File: src/rtl/lab1_g14_sweep_ctrl_if.sv
// Bundle between the sweep controller and its environment: start source,
// lab-function inputs/output and the sweep results.
interface lab1_g14_sweep_ctrl_if;
  logic        start;
  logic        y;
  logic        g;
  logic        t;
  logic        u;
  logic        e;
  logic        busy;
  logic        done;
  logic [15:0] truth_table;
  logic [4:0]  ones_cnt;
  logic [15:0] expected;
  logic        mismatch;
  logic [3:0]  first_err_idx;

  modport master (
    input  start, y, expected,
    output g, t, u, e, busy, done, truth_table, ones_cnt, mismatch, first_err_idx
  );

  modport slave (
    output start, y, expected,
    input  g, t, u, e, busy, done, truth_table, ones_cnt, mismatch, first_err_idx
  );
endinterface

File: src/rtl/lab1_g14_sweep_ctrl.sv
// Steps a 4-input lab function through vectors 0..15, captures y into a truth table.
// Optional reference compare enabled by defining LAB1_G14_SWEEP_COMPARE_EN.
module lab1_g14_sweep_ctrl #(
  parameter int SETTLE_CYCLES = 1
) (
  input  logic                         clk,
  input  logic                         rst_n,
  lab1_g14_sweep_ctrl_if.master        sif
);

  localparam logic [1:0] ST_IDLE   = 2'd0;
  localparam logic [1:0] ST_DRIVE  = 2'd1;
  localparam logic [1:0] ST_SAMPLE = 2'd2;
  localparam logic [1:0] ST_DONE   = 2'd3;

  // Counter runs SETTLE_LOAD..0, giving SETTLE_CYCLES DRIVE cycles per vector
  localparam logic [7:0] SETTLE_LOAD = 8'(SETTLE_CYCLES - 1);

  logic [1:0]  state_r, state_s;
  logic [3:0]  idx_r, idx_s;
  logic [7:0]  settle_cnt_r, settle_cnt_s;
  logic        busy_r, busy_s;
  logic        done_r, done_s;
  logic [15:0] tt_r, tt_s;
  logic [4:0]  ones_r, ones_s;
  logic        accept_s;

  assign accept_s = (state_r == ST_IDLE) && sif.start;

  // Next-state and datapath update for the sweep sequencer
  always_comb begin
    state_s      = state_r;
    idx_s        = idx_r;
    settle_cnt_s = settle_cnt_r;
    tt_s         = tt_r;
    ones_s       = ones_r;
    case (state_r)
      ST_IDLE: begin
        if (accept_s) begin
          state_s      = ST_DRIVE;
          idx_s        = 4'd0;
          tt_s         = 16'h0000;
          ones_s       = 5'd0;
          settle_cnt_s = SETTLE_LOAD;
        end else begin
          state_s = ST_IDLE;
        end
      end
      ST_DRIVE: begin
        if (settle_cnt_r == 8'd0) begin
          state_s = ST_SAMPLE;
        end else begin
          settle_cnt_s = settle_cnt_r - 8'd1;
        end
      end
      ST_SAMPLE: begin
        tt_s[idx_r] = sif.y;
        ones_s      = ones_r + {4'b0000, sif.y};
        if (idx_r == 4'd15) begin
          state_s = ST_DONE;
        end else begin
          idx_s        = idx_r + 4'd1;
          settle_cnt_s = SETTLE_LOAD;
          state_s      = ST_DRIVE;
        end
      end
      ST_DONE: begin
        state_s = ST_IDLE;
      end
      default: begin
        state_s = ST_IDLE;
      end
    endcase
    busy_s = (state_s == ST_DRIVE) || (state_s == ST_SAMPLE);
    done_s = (state_s == ST_DONE);
  end

  // Sequencer state and result registers
  always_ff @(posedge clk or negedge rst_n) begin
    if (!rst_n) begin
      state_r      <= ST_IDLE;
      idx_r        <= 4'd0;
      settle_cnt_r <= 8'd0;
      busy_r       <= 1'b0;
      done_r       <= 1'b0;
      tt_r         <= 16'h0000;
      ones_r       <= 5'd0;
    end else begin
      state_r      <= state_s;
      idx_r        <= idx_s;
      settle_cnt_r <= settle_cnt_s;
      busy_r       <= busy_s;
      done_r       <= done_s;
      tt_r         <= tt_s;
      ones_r       <= ones_s;
    end
  end

  assign sif.g           = idx_r[3];
  assign sif.t           = idx_r[2];
  assign sif.u           = idx_r[1];
  assign sif.e           = idx_r[0];
  assign sif.busy        = busy_r;
  assign sif.done        = done_r;
  assign sif.truth_table = tt_r;
  assign sif.ones_cnt    = ones_r;

`ifdef LAB1_G14_SWEEP_COMPARE_EN
  logic       mismatch_r, mismatch_s;
  logic [3:0] first_err_r, first_err_s;

  // First mismatch against the reference wins; later ones never overwrite it
  always_comb begin
    mismatch_s  = mismatch_r;
    first_err_s = first_err_r;
    if (accept_s) begin
      mismatch_s  = 1'b0;
      first_err_s = 4'd0;
    end else if ((state_r == ST_SAMPLE) && !mismatch_r && (sif.y != sif.expected[idx_r])) begin
      mismatch_s  = 1'b1;
      first_err_s = idx_r;
    end else begin
      mismatch_s  = mismatch_r;
      first_err_s = first_err_r;
    end
  end

  // Compare result registers
  always_ff @(posedge clk or negedge rst_n) begin
    if (!rst_n) begin
      mismatch_r  <= 1'b0;
      first_err_r <= 4'd0;
    end else begin
      mismatch_r  <= mismatch_s;
      first_err_r <= first_err_s;
    end
  end

  assign sif.mismatch      = mismatch_r;
  assign sif.first_err_idx = first_err_r;
`else
  logic unused_expected_s;
  assign unused_expected_s  = ^sif.expected;
  assign sif.mismatch       = 1'b0;
  assign sif.first_err_idx  = 4'd0;
`endif

endmodule

File: src/flat_wrapper.sv
// flat-port wrapper written by rule: the top's interface ports become plain ports
module lab1_g14_sweep_ctrl_flat 
#(
  parameter int SETTLE_CYCLES = 1
)
  (clk, rst_n, sif_start, sif_y, sif_expected, sif_g, sif_t, sif_u, sif_e, sif_busy, sif_done, sif_truth_table, sif_ones_cnt, sif_mismatch, sif_first_err_idx);
  lab1_g14_sweep_ctrl_if sif_i ();
  input  logic clk;
  input  logic rst_n;
  input wire logic [$bits(sif_i.start)-1:0] sif_start;
  input wire logic [$bits(sif_i.y)-1:0] sif_y;
  input wire logic [$bits(sif_i.expected)-1:0] sif_expected;
  output wire logic [$bits(sif_i.g)-1:0] sif_g;
  output wire logic [$bits(sif_i.t)-1:0] sif_t;
  output wire logic [$bits(sif_i.u)-1:0] sif_u;
  output wire logic [$bits(sif_i.e)-1:0] sif_e;
  output wire logic [$bits(sif_i.busy)-1:0] sif_busy;
  output wire logic [$bits(sif_i.done)-1:0] sif_done;
  output wire logic [$bits(sif_i.truth_table)-1:0] sif_truth_table;
  output wire logic [$bits(sif_i.ones_cnt)-1:0] sif_ones_cnt;
  output wire logic [$bits(sif_i.mismatch)-1:0] sif_mismatch;
  output wire logic [$bits(sif_i.first_err_idx)-1:0] sif_first_err_idx;
  assign sif_i.start = sif_start;
  assign sif_i.y = sif_y;
  assign sif_i.expected = sif_expected;
  assign sif_g = sif_i.g;
  assign sif_t = sif_i.t;
  assign sif_u = sif_i.u;
  assign sif_e = sif_i.e;
  assign sif_busy = sif_i.busy;
  assign sif_done = sif_i.done;
  assign sif_truth_table = sif_i.truth_table;
  assign sif_ones_cnt = sif_i.ones_cnt;
  assign sif_mismatch = sif_i.mismatch;
  assign sif_first_err_idx = sif_i.first_err_idx;
  lab1_g14_sweep_ctrl #(.SETTLE_CYCLES(SETTLE_CYCLES)) u_core (.clk(clk), .rst_n(rst_n), .sif(sif_i));
endmodule
File: config.mk
export PLATFORM = ihp-sg13g2
export DESIGN_NAME = lab1_g14_sweep_ctrl_flat
export DESIGN_NICKNAME = d
export VERILOG_FILES = /design/src/rtl/lab1_g14_sweep_ctrl_if.sv /design/src/rtl/lab1_g14_sweep_ctrl.sv /design/src/flat_wrapper.sv
export SDC_FILE = /design/constraint.sdc
export NUM_CORES = 1
export LEC_CHECK = 0
export ABC_AREA = 1
export BUFFER_PORTS_ARGS = -buffer_cell sg13g2_buf_2
export CELL_PAD_IN_SITES_DETAIL_PLACEMENT = 0
export CELL_PAD_IN_SITES_GLOBAL_PLACEMENT = 1
export CORE_MARGIN = 25
export CORE_UTILIZATION = 41
export DETAILED_ROUTE_END_ITERATION = 10
export HOLD_SLACK_MARGIN = 0.03
export PLACE_DENSITY = 0.92
export SLEW_MARGIN = 30
export SYNTH_ARGS = -nofsm -noshare
export SYNTH_HDL_FRONTEND = slang
export SYNTH_SLANG_ARGS = --single-unit
File: constraint.sdc
create_clock -name clk -period 1.25 [get_ports clk]
set_input_delay 0.125 -clock clk [delete_from_list [all_inputs] [get_ports clk]]
set_output_delay 0.125 -clock clk [all_outputs]
set_load 0.05 [all_outputs]
; ---- Yosys cells after proc, flatten, opt, wreduce, memory -nomap -nowiden
; Cells that the tools add are included.
[word_totals]
input_bits = 20
regBits = 37
output_inout_bits = 32
elab_cells = 50
[classes]
muxes = 18
n_reduce_logical = 10
n_addsub = 3
eq_ne = 10
magnitude_cmp = 2
[op_table]
columns = cell, n
row1 = 16-bit one-hot mux with 2 select lines, 1
row2 = 8-bit 2-to-1 mux, 3
row3 = 8-bit one-hot mux with 3 select lines, 1
row4 = 16-bit bitwise mux, 1
row5 = 16-bit 2-to-1 mux, 1
row6 = 5-bit one-hot mux with 2 select lines, 1
row7 = "2-bit equality test, second input constant", 4
row8 = 8-bit logical NOT, 1
row9 = 4-bit 2-to-1 mux, 2
row10 = 2-bit one-hot mux with 4 select lines, 1
row11 = 4-bit one-hot mux with 2 select lines, 1
row12 = "8-bit by 1-bit subtractor with 8-bit output, second input constant", 1
row13 = 5-bit by 1-bit adder with 5-bit output, 1
row14 = "4-bit by 5-bit less-than comparator with 1-bit output, second input constant", 1
row15 = 5-bit 2-to-1 mux, 1
row16 = "4-bit by 1-bit adder with 4-bit output, second input constant", 1
row17 = 1-bit demux with 4-bit select, 1
row18 = "2-bit by 1-bit equality test with 1-bit output, second input constant", 2
row19 = "4-bit equality test, second input constant", 1
row20 = "4-bit by 1-bit greater-or-equal comparator with 1-bit output, second input constant", 1
row21 = 2-bit 2-to-1 mux, 2
row22 = "2-bit inequality test, second input constant", 2
row23 = 4-bit AND reduction, 1
row24 = 3-bit AND reduction, 1
row25 = other kinds (8), 10

; ---- Longest topological paths before layout
; Gate-level depths: netlist of run 1.
[depth]
ltp_word = 6
depth_mapped = 9
ltp_nobuf = 8

; ---- Least setup slack after synthesis of run 1
; OpenSTA, ideal clock, no wires.
[synth_timing]
path_kind = reg2reg
startpoint = reg u_core.idx_r[2]
endpoint = reg u_core.settle_cnt_r[6]
arrival_time_ns = 1.015
setup_slack_ns = 0.115
setup_ns = 0.119
required_time_ns = 1.131
stages_incl_launch_ff = 8
path_cell_list = dfrbpq_1 inv_1 nor3_2 nand2_1 buf_4 nor2b_1 nand3_1 nand2_2
[synth_between]
elab_chain_len = 3
[synth_lines]
columns = item, line
row1 = from (decl), lab1_g14_sweep_ctrl.sv:20  ; logic [3:0] idx_r, idx_s;
row2 = from (signal assigned), lab1_g14_sweep_ctrl.sv:90  ; idx_r <= idx_s;
row3 = 4-bit equality test, lab1_g14_sweep_ctrl.sv:59  ; if (idx_r == 4'd15) begin
row4 = 2-bit inequality test (no line), --
row5 = 4-bit AND reduction (no line), --
row6 = to (signal assigned), lab1_g14_sweep_ctrl.sv:91  ; settle_cnt_r <= settle_cnt_s;
row7 = to (decl), lab1_g14_sweep_ctrl.sv:21  ; logic [7:0] settle_cnt_r, settle_cnt_s;
; Every way passes these cells.
; A chain may end at the register's enable or synchronous reset.

; ---- Final worst setup path of run 1
[layout_timing]
startpoint = reg u_core.settle_cnt_r[0]
endpoint = reg u_core.settle_cnt_r[6]
[layout_between]
elab_chain_len = 3
word_cells_on_any_way = 6
[layout_lines]
columns = item, line
row1 = 8-bit by 1-bit subtractor with 8-bit output / 8-bit logical NOT (equally long branches), "lab1_g14_sweep_ctrl.sv:53, lab1_g14_sweep_ctrl.sv:50"
row2 = 8-bit 2-to-1 mux / 2-bit inequality test (equally long branches), --
row3 = 8-bit one-hot mux with 3 select lines / 4-bit AND reduction (equally long branches), --
; Parallel ways exist; a longest one is shown, timed or not. The select of a mux whose other input is x is not followed.

==> results of run 1 <==
==> placed cells by master, fill, tap and decap left out, drive strengths merged <==
cell / netlist / routed
nand3: 32 / 32
nor2b: 5 / 5
a21oi: 13 / 13
nor3: 8 / 8
nand2b: 1 / 1
a21o: 1 / 1
dfrbpq: 37 / 37
inv: 21 / 24
o21ai: 23 / 23
buf: 11 / 59
nor2: 12 / 12
nand4: 7 / 7
xor2: 1 / 1
nand2: 36 / 36
and3: 1 / 1
tielo: 1 / 5
==> power groups by stage <==
| stage | clock network, mW | registers, mW | logic (mW) |
|---|---|---|---|
| 2_1_floorplan | 0 | 1.64 | 0.0356 |
| 3_3_place_gp | 0 | 1.59 | 0.130 |
| 3_5_place_dp | 0 | 1.59 | 0.132 |
| 4_1_cts | 0.564 | 1.58 | 0.133 |
| 5_1_grt | 0.604 | 1.58 | 0.141 |
| 6_report | 0.541 | 1.58 | 0.131 |
==> flip-flops by register name, summed over array words and instances, names as in the netlist <==
name	cells
u_core.idx_r	4
u_core.settle_cnt_r	8
u_core.sif.busy	1
u_core.sif.done	1
u_core.sif.ones_cnt	5
u_core.sif.truth_table	16
u_core.state_r	2
==> worst paths after layout <==
path,to,slack [ps],cells past startpoint
max,u_core.settle_cnt_r[6]$_DFFE_PN0P_,140,8
min,u_core.sif.ones_cnt[0]$_DFFE_PN0P_,120,3
max reg2reg,u_core.settle_cnt_r[6]$_DFFE_PN0P_,140,8
min reg2reg,u_core.sif.truth_table[6]$_DFFE_PN0P_,300,2
max in group asynchronous,u_core.sif.truth_table[13]$_DFFE_PN0P_,830,2
min in group asynchronous,u_core.sif.truth_table[7]$_DFFE_PN0P_,130,1
==> cell families after synthesis <==
kind of cell    share of synthesized area [%]
xor+xnor                               0.4369
flops                                   54.56
simple gates                            27.58
buf+inv                                 6.827
compound gates                          10.38
other cells                            0.2185
==> worst reg2reg max path: stages (launching register included) <==
cell	delay, ps
sg13g2_dfrbpq_1	230
sg13g2_nor2_2	90
sg13g2_nand3_1	160
sg13g2_nor2b_2	100
sg13g2_nand3_1	150
sg13g2_nor3_1	110
sg13g2_nor2b_1	70
sg13g2_nand3_1	50
sg13g2_nand2_2	50
==> metal layers <==
layer	vias to the layer above	share of wire (%)
Metal1	838	-
Metal2	646	54
Metal3	15	44
Metal4	3	2.1
Metal5	-	0.46
==> cell type report <==
type	instances	area share (%)
multi-input combinational	140	33.63
inverter	21	3.045
clock buffer	9	3.425
timing repair buffer	50	10.99
sequential	37	47.53
tie	5	0.9515
clock inverter	3	0.4282
==> what timing repair did <==
item,CTS,global route
setup buffers,0,1
setup endpoints to repair,0,5
gates resized for setup,0,2
==> per-stage QoR <==
step | setup TNS, ps | setup slack, ps
floorplan | 0 | 115.2
global placement | 0 | 116.1
detailed placement | 0 | 117.3
CTS | 0 | 93.97
global route | -21.96 | -21.96
finish | 0 | 141.1
==> parameters.txt, run 1 <==
Parameter                              Value

Status
  Outcome ... complete, no violations

Global routing
  Number of antenna violations at the first check in global routing ... 0
  Most congested layer reported by global routing ... Metal2
  Global-route track usage on Metal2 ... approximately 11%
  Global-route wire length before repair ... roughly 9400 um
  Metal4 GRT Util ... 0%
  Number of global-route vias before repair ... 1559
  Remaining Overflow, GRT ... 0
  Pin count of the biggest net entering global routing ... 9
  Overall fraction of global-route tracks in use ... 4.386%
  Metal3 routing resource usage after global routing ... between 6 and 7%

Logic synthesis
  Synthesis Warnings ... 1
  Cell area after synthesis ... 3322 um^2
  Top-area cell type share of the netlist area ... between 50% and 60%
  Share of synthesized area occupied by flip-flops and latches ... 54.56%
  Synthesized instance count ... 210
  Main area contributors after synthesis ... sg13g2_dfrbpq_1 (55%), sg13g2_nand3_1 (8.7%), sg13g2_o21ai_1 (6.3%)
  Number of flip-flops and latches in the synthesized netlist ... 37
  Library cells used by synthesis ... 23
  Ranking of synthesized cells by instance count ... sg13g2_dfrbpq_1 (37), sg13g2_nand3_1 (32), sg13g2_nand2_1 (25), sg13g2_o21ai_1 (23), sg13g2_inv_1 (20)
  Post-synth top area cell ... sg13g2_dfrbpq_1
  Mean cell area of the mapped netlist ... about 16 um^2
  Commonest register cell after synthesis ... sg13g2_dfrbpq_1
  Most frequent cell after synthesis ... sg13g2_dfrbpq_1

Timing
  Period Utilization, post-route ... 88.71%
  Top achievable clock speed ... 901.8 MHz
  Number of max-fanout violations in the final report ... 0
  Slew HR ... 89.45%
  Worst slack on hold paths ... 115.2 ps
  Hold violation total from the final report ... 0
  Slew at the pin closest to its max-slew limit ... 264.5 ps
  Minimum clock period ... about 1100 ps
  Final slew viol count ... 0
  Setup violations, final ... 0
  Fin Clk Skew ... 6.956 ps

Power
  Maximum resistive drop on vdd ... around 0.0037 V
  Clock power frac ... 24.1%
  Net Switching ... 0.3804 mW
  Final Power ... 2.248 mW
  Relative contribution of sequential cells to total power ... a little over two thirds
  Static Leak ... 262.1 nW
  Cell-internal power ... 1.867 mW
  Proportion of power drawn by combinational gates ... 5.8%
  Switching Share ... 16.92%
  Pwr dens ... 589.3 nW/um^2

Layout
  Post-route cell area ... 3814 um^2
  Area growth from synthesis to layout ... 14.80%
  Area used by sequential logic in the layout ... 1813 um^2
  Post-route core utilization ... 49.14%
  Area of combinational cells with multiple inputs ... between 1000 and 1500 um^2
  # nets final ... 284
  Share of layout cells above drive strength 1 ... 22.26%
  Total inserted antenna cells ... 0
  Final Non-Filler Cells ... 265
  Fillers ... 476

Critical path
  Kind of launch point of the worst setup path ... flop
  Endpoint required time on the critical path ... 1360 ps
  Crit path launch ... u_core.settle_cnt_r[0]$_DFFE_PN0P_
  Most Frequent Cell on Critical Path ... sg13g2_nand3_1
  Element type at the critical path end ... flop
  Crit path buffers/inverters ... 0
  Slowest stage delay, CP ... 230 ps
  Launch instance of the worst register-to-register path ... u_core.settle_cnt_r[0]$_DFFE_PN0P_
  Slowest cell on the critical path ... sg13g2_dfrbpq_1
  Critical path type ... reg2reg
  Critical-path cell list ... nor2_2 -> nand3_1 -> nor2b_2 -> nand3_1 -> nor3_1 -> nor2b_1 -> nand3_1 -> nand2_2
  Critical-path maximum fanout ... 5
  Data arrival time of the critical path ... approximately 1200 ps
  CP delay by family, top ... simple AND/OR/NAND/NOR gates

CTS
  Root Buffer Master ... sg13g2_buf_4
  Number of H-tree levels ... 3
  Number of buffers created by CTS ... 9
  TritonCTS clock tree ... done
  Clock latency reported for the late side of the worst-skew pair ... 220 ps
  Clock Pin Slew Worst Setup and Hold Paths ... 40 ps
  Number of sinks on the clock net ... 37
  Post-CTS Hold Buffers ... 0
  Maximum buffer depth of the clock tree ... 2

Placed design
  HPWL after detailed placement ... 4621 um
  Number of instances in the placed design ... 252
  I/O Buffers ... 30
  Routability-driven placement congestion ratio ... 0.4994
  Post-DP Area ... 3652 um^2

Route
  WL Metal2 ... between 3000 and 4000 um
  Violation count after the first detailed-route iteration ... 77
  Remaining routing DRC violations ... 0
  Avg Vias per Cell ... 5.668
  Length of routed Metal3 wiring ... roughly 2600 um
  Via count ... 1502
  First-pass iteration count of the detailed router ... 4
  Wire length on Metal4 ... 127 um
  Detailed-route wire length ... 6041 um
  Drt wl/cell ... 22.80 um
  Post-detailed-route count of antenna-violating nets ... 0

Hold path
  Hold path startpoint ... sif_y
  Tightest Hold Check Type ... in2reg

Die
  N_taps ... 0
  Starting Density ... 42.80%
  Total number of placement rows ... 23
  Total core area ... 7762 um^2
  Boundary pin count ... 52
  Total die area ... 19600 um^2
  Die X-Extent ... 140.0 um
  DIE HEIGHT ... 140.0 um

Run
  Number of violations of the max-capacitance limit ... 0
No activity file was read; power rests on OpenSTA's default activity.
==> inputs of run 2 (changes only) <==
Settings changed: MAX_ROUTING_LAYER from default to Metal4.
==> run 2 against run 1 <==
Against the previous run:
- worst setup slack worse by 11 ps
- register-to-register slack about the same
- sequential power about the same
- core utilization unchanged
- critical path depth down 2
- final cell count unchanged
- critical path type unchanged
- largest power group unchanged
==> parameters.txt, run 2 (synthesis results as in run 1) <==
Parameter                              Value

Critical path
  Crit path buffers/inverters ... 2 (was 0)
  Critical path type ... reg2reg (unchanged)
  Data arrival time of the critical path ... 1200 ps (was 1220 ps)
  Number of cells traversed by the worst register-to-register path ... 6 (was 8)
  CP delay by family, top ... simple AND/OR/NAND/NOR gates (unchanged)
  Element type at the critical path end ... flop (unchanged)
  Critical-path maximum fanout ... 6 (was 5)
  Endpoint required time on the critical path ... 1330 ps (was 1360 ps)
  Slowest cell on the critical path ... sg13g2_nor3_1 (was sg13g2_dfrbpq_1)
  Kind of launch point of the worst setup path ... flop (unchanged)
  Worst r2r dst ... u_core.sif.truth_table[9]$_DFFE_PN0P_ (was u_core.settle_cnt_r[6]$_DFFE_PN0P_)
  Critical-path cell list ... inv_1 -> nor2_1 -> inv_2 -> nor3_1 -> nand2_1 -> o21ai_1 (was nor2_2 -> nand3_1 -> nor2b_2 -> nand3_1 -> nor3_1 -> nor2b_1 -> nand3_1 -> nand2_2)
  Slowest stage delay, CP ... 240 ps (was 230 ps)
  Launch instance of the worst register-to-register path ... u_core.state_r[1]$_DFF_PN0_ (was u_core.settle_cnt_r[0]$_DFFE_PN0P_)
  Worst reg2reg setup slack ... 130 ps (was 140 ps)

Die
  Total core area ... 7762 um^2 (unchanged)
  Starting Density ... 42.80% (unchanged)
  DIE HEIGHT ... 140.0 um (unchanged)
  Die X-Extent ... 140.0 um (unchanged)
  Total die area ... 19600 um^2 (unchanged)
  N_taps ... 0 (unchanged)
  Boundary pin count ... 52 (unchanged)
  Total number of placement rows ... 23 (unchanged)

Timing
  Slew HR ... 89.25% (was 89.45%)
  Setup violations, final ... 0 (unchanged)
  Number of max-fanout violations in the final report ... 0 (unchanged)
  Top achievable clock speed ... 892.8 MHz (was 901.8 MHz)
  Period Utilization, post-route ... 89.60% (was 88.71%)
  Total Negative Setup Slacks ... 0 ps (unchanged)
  Final slew viol count ... 0 (unchanged)
  Fin Clk Skew ... 6.470 ps (was 6.956 ps)
  Minimum clock period ... 1120 ps (was 1109 ps)
  Hold violation total from the final report ... 0 (unchanged)
  Slew at the pin closest to its max-slew limit ... 269.5 ps (was 264.5 ps)

Global routing
  Pin count of the biggest net entering global routing ... 9 (unchanged)
  Remaining Overflow, GRT ... 0 (unchanged)
  Most congested layer reported by global routing ... Metal2 (unchanged)
  Number of global-route vias before repair ... 1563 (was 1559)
  Metal3 routing resource usage after global routing ... 6.865% (was 6.955%)
  Metal4 GRT Util ... 0% (unchanged)
  Number of antenna violations at the first check in global routing ... 0 (unchanged)
  Global-route track usage on Metal2 ... 11.23% (was 11.06%)
  Global-route wire length before repair ... 9460 um (was 9403 um)
  Overall fraction of global-route tracks in use ... 6.110% (was 4.386%)

Power
  Net Switching ... 0.3815 mW (was 0.3804 mW)
  Proportion of power drawn by combinational gates ... 5.8% (about the same)
  Final Power ... 2.249 mW (was 2.248 mW)
  Cell-internal power ... 1.867 mW (about the same)
  Maximum resistive drop on vdd ... 0.003666 V (was 0.003661 V)
  Static Leak ... 262.1 nW (unchanged)
  Relative contribution of sequential cells to total power ... 70.1% (about the same)
  Switching Share ... 16.97% (was 16.92%)
  Clock power frac ... 24.1% (about the same)
  Pwr dens ... 589.6 nW/um^2 (was 589.3 nW/um^2)

Placed design
  Routability-driven placement congestion ratio ... 0.6159 (was 0.4994)
  I/O Buffers ... 30 (unchanged)
  HPWL after detailed placement ... 4621 um (unchanged)
  Post-DP Area ... 3652 um^2 (unchanged)

Hold path
  Cell depth of the worst min-delay path ... 3 (unchanged)
  Hold path startpoint ... sif_y (unchanged)
  Tightest Hold Check Type ... in2reg (unchanged)
  Hold EP ... u_core.sif.ones_cnt[0]$_DFFE_PN0P_ (unchanged)

CTS
  Root Buffer Master ... sg13g2_buf_4 (unchanged)
  Clock Pin Slew Worst Setup and Hold Paths ... 40 ps (about the same)
  Number of buffers created by CTS ... 9 (unchanged)
  Clock latency reported for the late side of the worst-skew pair ... 230 ps (was 220 ps)
  Maximum buffer depth of the clock tree ... 2 (unchanged)
  Number of H-tree levels ... 3 (unchanged)
  Number of sinks on the clock net ... 37 (unchanged)
  TritonCTS clock tree ... done (unchanged)

Layout
  Total inserted antenna cells ... 0 (unchanged)
  Post-route core utilization ... 49.14% (unchanged)
  Post-route cell area ... 3814 um^2 (unchanged)
  Share of layout cells above drive strength 1 ... 22.26% (unchanged)
  Highest-count cells in the layout ignoring fill and taps ... sg13g2_dfrbpq_1 (37), sg13g2_nand3_1 (32), sg13g2_buf_2 (31) (unchanged)
  Area of combinational cells with multiple inputs ... 1283 um^2 (unchanged)
  Leading cell type in the layout, fill and taps excluded ... sg13g2_dfrbpq_1 (unchanged)
  Fillers ... 476 (unchanged)
  # nets final ... 284 (unchanged)
  Area used by sequential logic in the layout ... 1813 um^2 (unchanged)
  Area growth from synthesis to layout ... 14.80% (unchanged)
  Flip-flop count of the largest register, all copies and words added ... 16 (unchanged)

Route
  Post-detailed-route count of antenna-violating nets ... 0 (unchanged)
  Detailed-route wire length ... 6042 um (was 6041 um)
  Avg Vias per Cell ... 5.660 (was 5.668)
  Drt wl/cell ... 22.80 um (about the same)
  WL Metal2 ... 3378 um (was 3250 um)
  First-pass iteration count of the detailed router ... 4 (unchanged)
  Via count ... 1500 (was 1502)
  Remaining routing DRC violations ... 0 (unchanged)
  Length of routed Metal3 wiring ... 2607 um (was 2635 um)
  Violation count after the first detailed-route iteration ... 97 (was 77)
  Wire length on Metal4 ... 56 um (was 127 um)

Status
  Outcome ... complete, no violations (unchanged)

Run
  Number of violations of the max-capacitance limit ... 0 (unchanged)
-- run 2: cell counts in the layout (fill, tap and decap cells not counted) --
Identical to the previous run, type by type.
-- run 2: routing by layer --
layer   part of all wire, %  up-vias
Metal5                    0        -
Metal4                 0.93        0
Metal3                   43       16
Metal2                   56      651
Metal1                    -      833
-- run 2: area by class of cell --
cell class / count / share of cell area, %
Sequential cell: 37 / 47.53
Multi-Input combinational cell: 140 / 33.63
Timing Repair Buffer: 50 / 10.99
Clock buffer: 9 / 3.425
Inverter: 21 / 3.045
Tie cell: 5 / 0.9515
Clock inverter: 3 / 0.4282
-- run 2: worst max-delay path by stage --
stage                                       startpoint                                    end  slack (ps)  depth (start not counted)
finish                     u_core.state_r[1]$_DFF_PN0_  u_core.sif.truth_table[9]$_DFFE_PN0P_         130                          6
floorplan                  u_core.idx_r[2]$_DFFE_PN0P_     u_core.settle_cnt_r[6]$_DFFE_PN0P_         120                          7
global route        u_core.settle_cnt_r[0]$_DFFE_PN0P_     u_core.settle_cnt_r[6]$_DFFE_PN0P_         -20                          8
CTS                        u_core.state_r[1]$_DFF_PN0_     u_core.settle_cnt_r[5]$_DFFE_PN0P_          90                          9
detailed placement         u_core.state_r[1]$_DFF_PN0_     u_core.settle_cnt_r[5]$_DFFE_PN0P_         120                          9
global placement           u_core.state_r[1]$_DFF_PN0_     u_core.settle_cnt_r[6]$_DFFE_PN0P_         120                          9
-- run 2: power by group through the flow --
stage	Sequential (mW)	Combinational (mW)	Clock [mW]
floorplan	1.64	0.0356	0
global placement	1.59	0.130	0
detailed placement	1.59	0.132	0
CTS	1.58	0.133	0.564
global route	1.58	0.141	0.604
finish	1.58	0.131	0.542
-- run 2: worst reg2reg max path, stage by stage (launching register included) --
cell             delay, ps
sg13g2_dfrbpq_1        230
sg13g2_inv_1            60
sg13g2_nor2_1           90
sg13g2_inv_2            90
sg13g2_nor3_1          240
sg13g2_nand2_1         130
sg13g2_o21ai_1         130
-- run 2: through the flow --
step | hold slack (ps) | std cells | setup WS [ps]
floorplan | 222.0 | 214 | 115.2
global placement | 283.6 | 252 | 116.1
detailed placement | 287.4 | 252 | 117.3
CTS | 104.5 | 264 | 93.97
global route | 106.2 | 265 | -22.16
finish | 112.3 | 265 | 130.0
-- run 2: timing repair --
action,CTS,global route
hold buffers,0,0
resized for setup,0,2
setup endpoints to repair,0,5
setup buffers,0,1
==> inputs of run 3 (changes only) <==
Settings changed: BUFFER_PORTS_ARGS -buffer_cell sg13g2_buf_2 to -buffer_cell sg13g2_buf_4.
==> run 3 against run 2 <==
Against the previous run:
- die area unchanged
- clock skew down 2.6 ps
- clock power is 2% lower
- highest routed layer unchanged
- largest power group unchanged
- via count up 1.7%
- critical path type unchanged
- critical path depth grew 3
- sequential cell count unchanged
- worst setup slack lost 8.9 ps
- clock-buffer cell count is the same
==> parameters.txt, run 3 (synthesis results as in run 1) <==
Parameter                              Value

Critical path
  Critical-path cell list ... inv_1 -> nor2_1 -> inv_2 -> nor3_2 -> nand2_1 -> buf_2 -> buf_1 -> nand3_1 -> o21ai_1 (was inv_1 -> nor2_1 -> inv_2 -> nor3_1 -> nand2_1 -> o21ai_1)
  Slowest cell on the critical path ... sg13g2_dfrbpq_1 (was sg13g2_nor3_1)
  Element type at the critical path end ... flop (unchanged)
  Critical-path maximum fanout ... 8 (was 6)
  Kind of launch point of the worst setup path ... flop (unchanged)
  Data arrival time of the critical path ... 1240 ps (was 1200 ps)
  Crit path buffers/inverters ... 4 (was 2)
  Endpoint required time on the critical path ... 1360 ps (was 1330 ps)
  Critical path type ... reg2reg (unchanged)
  Slowest stage delay, CP ... 230 ps (was 240 ps)
  CP delay by family, top ... buffers and inverters (was simple AND/OR/NAND/NOR gates)

Timing
  Hold violation total from the final report ... 0 (unchanged)
  Total Negative Setup Slacks ... 0 ps (unchanged)
  Top achievable clock speed ... 885.8 MHz (was 892.8 MHz)
  Slew HR ... 90.38% (was 89.25%)
  Minimum clock period ... 1129 ps (was 1120 ps)
  Period Utilization, post-route ... 90.31% (was 89.60%)
  Final slew viol count ... 0 (unchanged)
  Worst slack on hold paths ... 99.40 ps (was 112.3 ps)
  Setup violations, final ... 0 (unchanged)
  Setup repair after global routing missed its margin ... no
  Slew at the pin closest to its max-slew limit ... 241.2 ps (was 269.5 ps)
  Number of max-fanout violations in the final report ... 0 (unchanged)
  Fin Clk Skew ... 3.911 ps (was 6.470 ps)

Placed design
  I/O Buffers ... 30 (unchanged)
  HPWL after detailed placement ... 4692 um (was 4621 um)
  Routability-driven placement congestion ratio ... 0.6146 (was 0.6159)
  Post-DP Area ... 3816 um^2 (was 3652 um^2)

Global routing
  Number of antenna violations at the first check in global routing ... 0 (unchanged)
  Global-route wire length before repair ... 9720 um (was 9460 um)
  Overall fraction of global-route tracks in use ... 6.224% (was 6.110%)
  Number of global-route vias before repair ... 1592 (was 1563)
  Pin count of the biggest net entering global routing ... 9 (unchanged)
  Remaining Overflow, GRT ... 0 (unchanged)

Layout
  Total inserted antenna cells ... 0 (unchanged)
  Share of layout cells above drive strength 1 ... 21.51% (was 22.26%)
  Area growth from synthesis to layout ... 19.50% (was 14.80%)
  Flip-flop count of the largest register, all copies and words added ... 16 (unchanged)
  Post-route cell area ... 3970 um^2 (was 3814 um^2)
  Highest-count cells in the layout ignoring fill and taps ... sg13g2_buf_4 (39), sg13g2_dfrbpq_1 (37), sg13g2_nand3_1 (32) (was sg13g2_dfrbpq_1 (37), sg13g2_nand3_1 (32), sg13g2_buf_2 (31))
  Leading cell type in the layout, fill and taps excluded ... sg13g2_buf_4 (was sg13g2_dfrbpq_1)
  # nets final ... 284 (unchanged)

Die
  Starting Density ... 42.80% (unchanged)
  N_taps ... 0 (unchanged)
  Boundary pin count ... 52 (unchanged)
  Total core area ... 7762 um^2 (unchanged)
  DIE HEIGHT ... 140.0 um (unchanged)
  Total die area ... 19600 um^2 (unchanged)
  Total number of placement rows ... 23 (unchanged)
  Die X-Extent ... 140.0 um (unchanged)

Route
  Detailed-route wire length ... 6023 um (was 6042 um)
  Drt wl/cell ... 22.73 um (was 22.80 um)
  Wire length on Metal4 ... 29 um (was 56 um)
  First-pass iteration count of the detailed router ... 4 (unchanged)
  Violation count after the first detailed-route iteration ... 84 (was 97)
  Remaining routing DRC violations ... 0 (unchanged)
  Avg Vias per Cell ... 5.758 (was 5.660)
  Via count ... 1526 (was 1500)
  WL Metal2 ... 3238 um (was 3378 um)
  Length of routed Metal3 wiring ... 2755 um (was 2607 um)
  Post-detailed-route count of antenna-violating nets ... 0 (unchanged)

CTS
  Post-CTS Setup Bufs ... 0 (unchanged)
  Number of sinks on the clock net ... 37 (unchanged)
  TritonCTS clock tree ... done (unchanged)
  Number of H-tree levels ... 3 (unchanged)
  Clock latency reported for the late side of the worst-skew pair ... 230 ps (about the same)
  Root Buffer Master ... sg13g2_buf_4 (unchanged)
  Number of buffers created by CTS ... 9 (unchanged)
  Clock Pin Slew Worst Setup and Hold Paths ... 40 ps (about the same)
  Quantity of gates resized following cts ... 0 (unchanged)
  Maximum buffer depth of the clock tree ... 2 (unchanged)
  Post-CTS Hold Buffers ... 0 (unchanged)

Power
  Pwr dens ... 567.8 nW/um^2 (was 589.6 nW/um^2)
  Static Leak ... 257.9 nW (was 262.1 nW)
  Maximum resistive drop on vdd ... 0.003139 V (was 0.003666 V)

Status
  Outcome ... complete, no violations (unchanged)

Run
  Number of violations of the max-capacitance limit ... 0 (unchanged)

Hold path
  Tightest Hold Check Type ... in2async (was in2reg)
[run 3: cell types whose count changed in the layout (fill, tap and decap cells not counted)]
cell | before | now
sg13g2_nor2b_2 | 1 | 0
sg13g2_nand2_1 | 24 | 25
sg13g2_buf_4 | 9 | 39
sg13g2_buf_2 | 31 | 1
sg13g2_nand2_2 | 12 | 11
sg13g2_nor2b_1 | 4 | 5
[run 3: final timing paths]
kind                                                        from                                      to  slack (ps)  depth (start not counted)
max in group asynchronous                                  rst_n   u_core.sif.truth_table[7]$_DFFE_PN0P_         850                          2
max                                  u_core.state_r[1]$_DFF_PN0_  u_core.sif.truth_table[15]$_DFFE_PN0P_         120                          9
min                                                        rst_n   u_core.sif.truth_table[5]$_DFFE_PN0P_         100                          1
max reg2reg                          u_core.state_r[1]$_DFF_PN0_  u_core.sif.truth_table[15]$_DFFE_PN0P_         120                          9
min in group clk                                           sif_y      u_core.sif.ones_cnt[0]$_DFFE_PN0P_         100                          3
min reg2reg                u_core.sif.truth_table[4]$_DFFE_PN0P_   u_core.sif.truth_table[4]$_DFFE_PN0P_         300                          2
[run 3: layer usage]
metal   part of all wire, %  vias to the layer above  track usage [%]
Metal5                    0                        -                -
Metal1                    -                      841                -
Metal4                 0.48                        0                0
Metal3                   46                       13            6.991
Metal2                   54                      672            11.44
[run 3: layout make-up]
type                            instances  area, um^2
Inverter                               21       116.1
Timing Repair Buffer                   50       582.4
Clock buffer                            9       130.6
Tie cell                                5       36.29
Fill cell                             465        3792
Clock inverter                          3       16.33
Multi-Input combinational cell        140        1276
Sequential cell                        37        1813
[run 3: worst register-to-register path, stage by stage (launching register included)]
cell and delay, ps:
sg13g2_dfrbpq_1 230, sg13g2_inv_1 60, sg13g2_nor2_1 110, sg13g2_inv_2 90, sg13g2_nor3_2 90, sg13g2_nand2_1 100
sg13g2_buf_2 140, sg13g2_buf_1 100, sg13g2_nand3_1 40, sg13g2_o21ai_1 40
[run 3: power breakdown]
part           internal [mW]  total [mW]  switching [mW]
Sequential              1.57        1.58          0.0109
Combinational         0.0439       0.146           0.102
Clock                  0.270       0.530           0.260
Total                   1.88        2.25           0.373
[run 3: metrics by stage]
stage | setup slack, ps | total power, mW | instances | utilization (%)
2_1_floorplan | 115.2 | 1.675 | 214 | -
3_3_place_gp | 141.6 | 1.739 | 252 | 49.16
3_5_place_dp | 121.9 | 1.742 | 252 | 49.16
4_1_cts | 115.4 | 2.274 | 264 | 51.05
5_1_grt | 13.25 | 2.337 | 265 | 51.15
6_report | 121.1 | 2.254 | 265 | 51.15
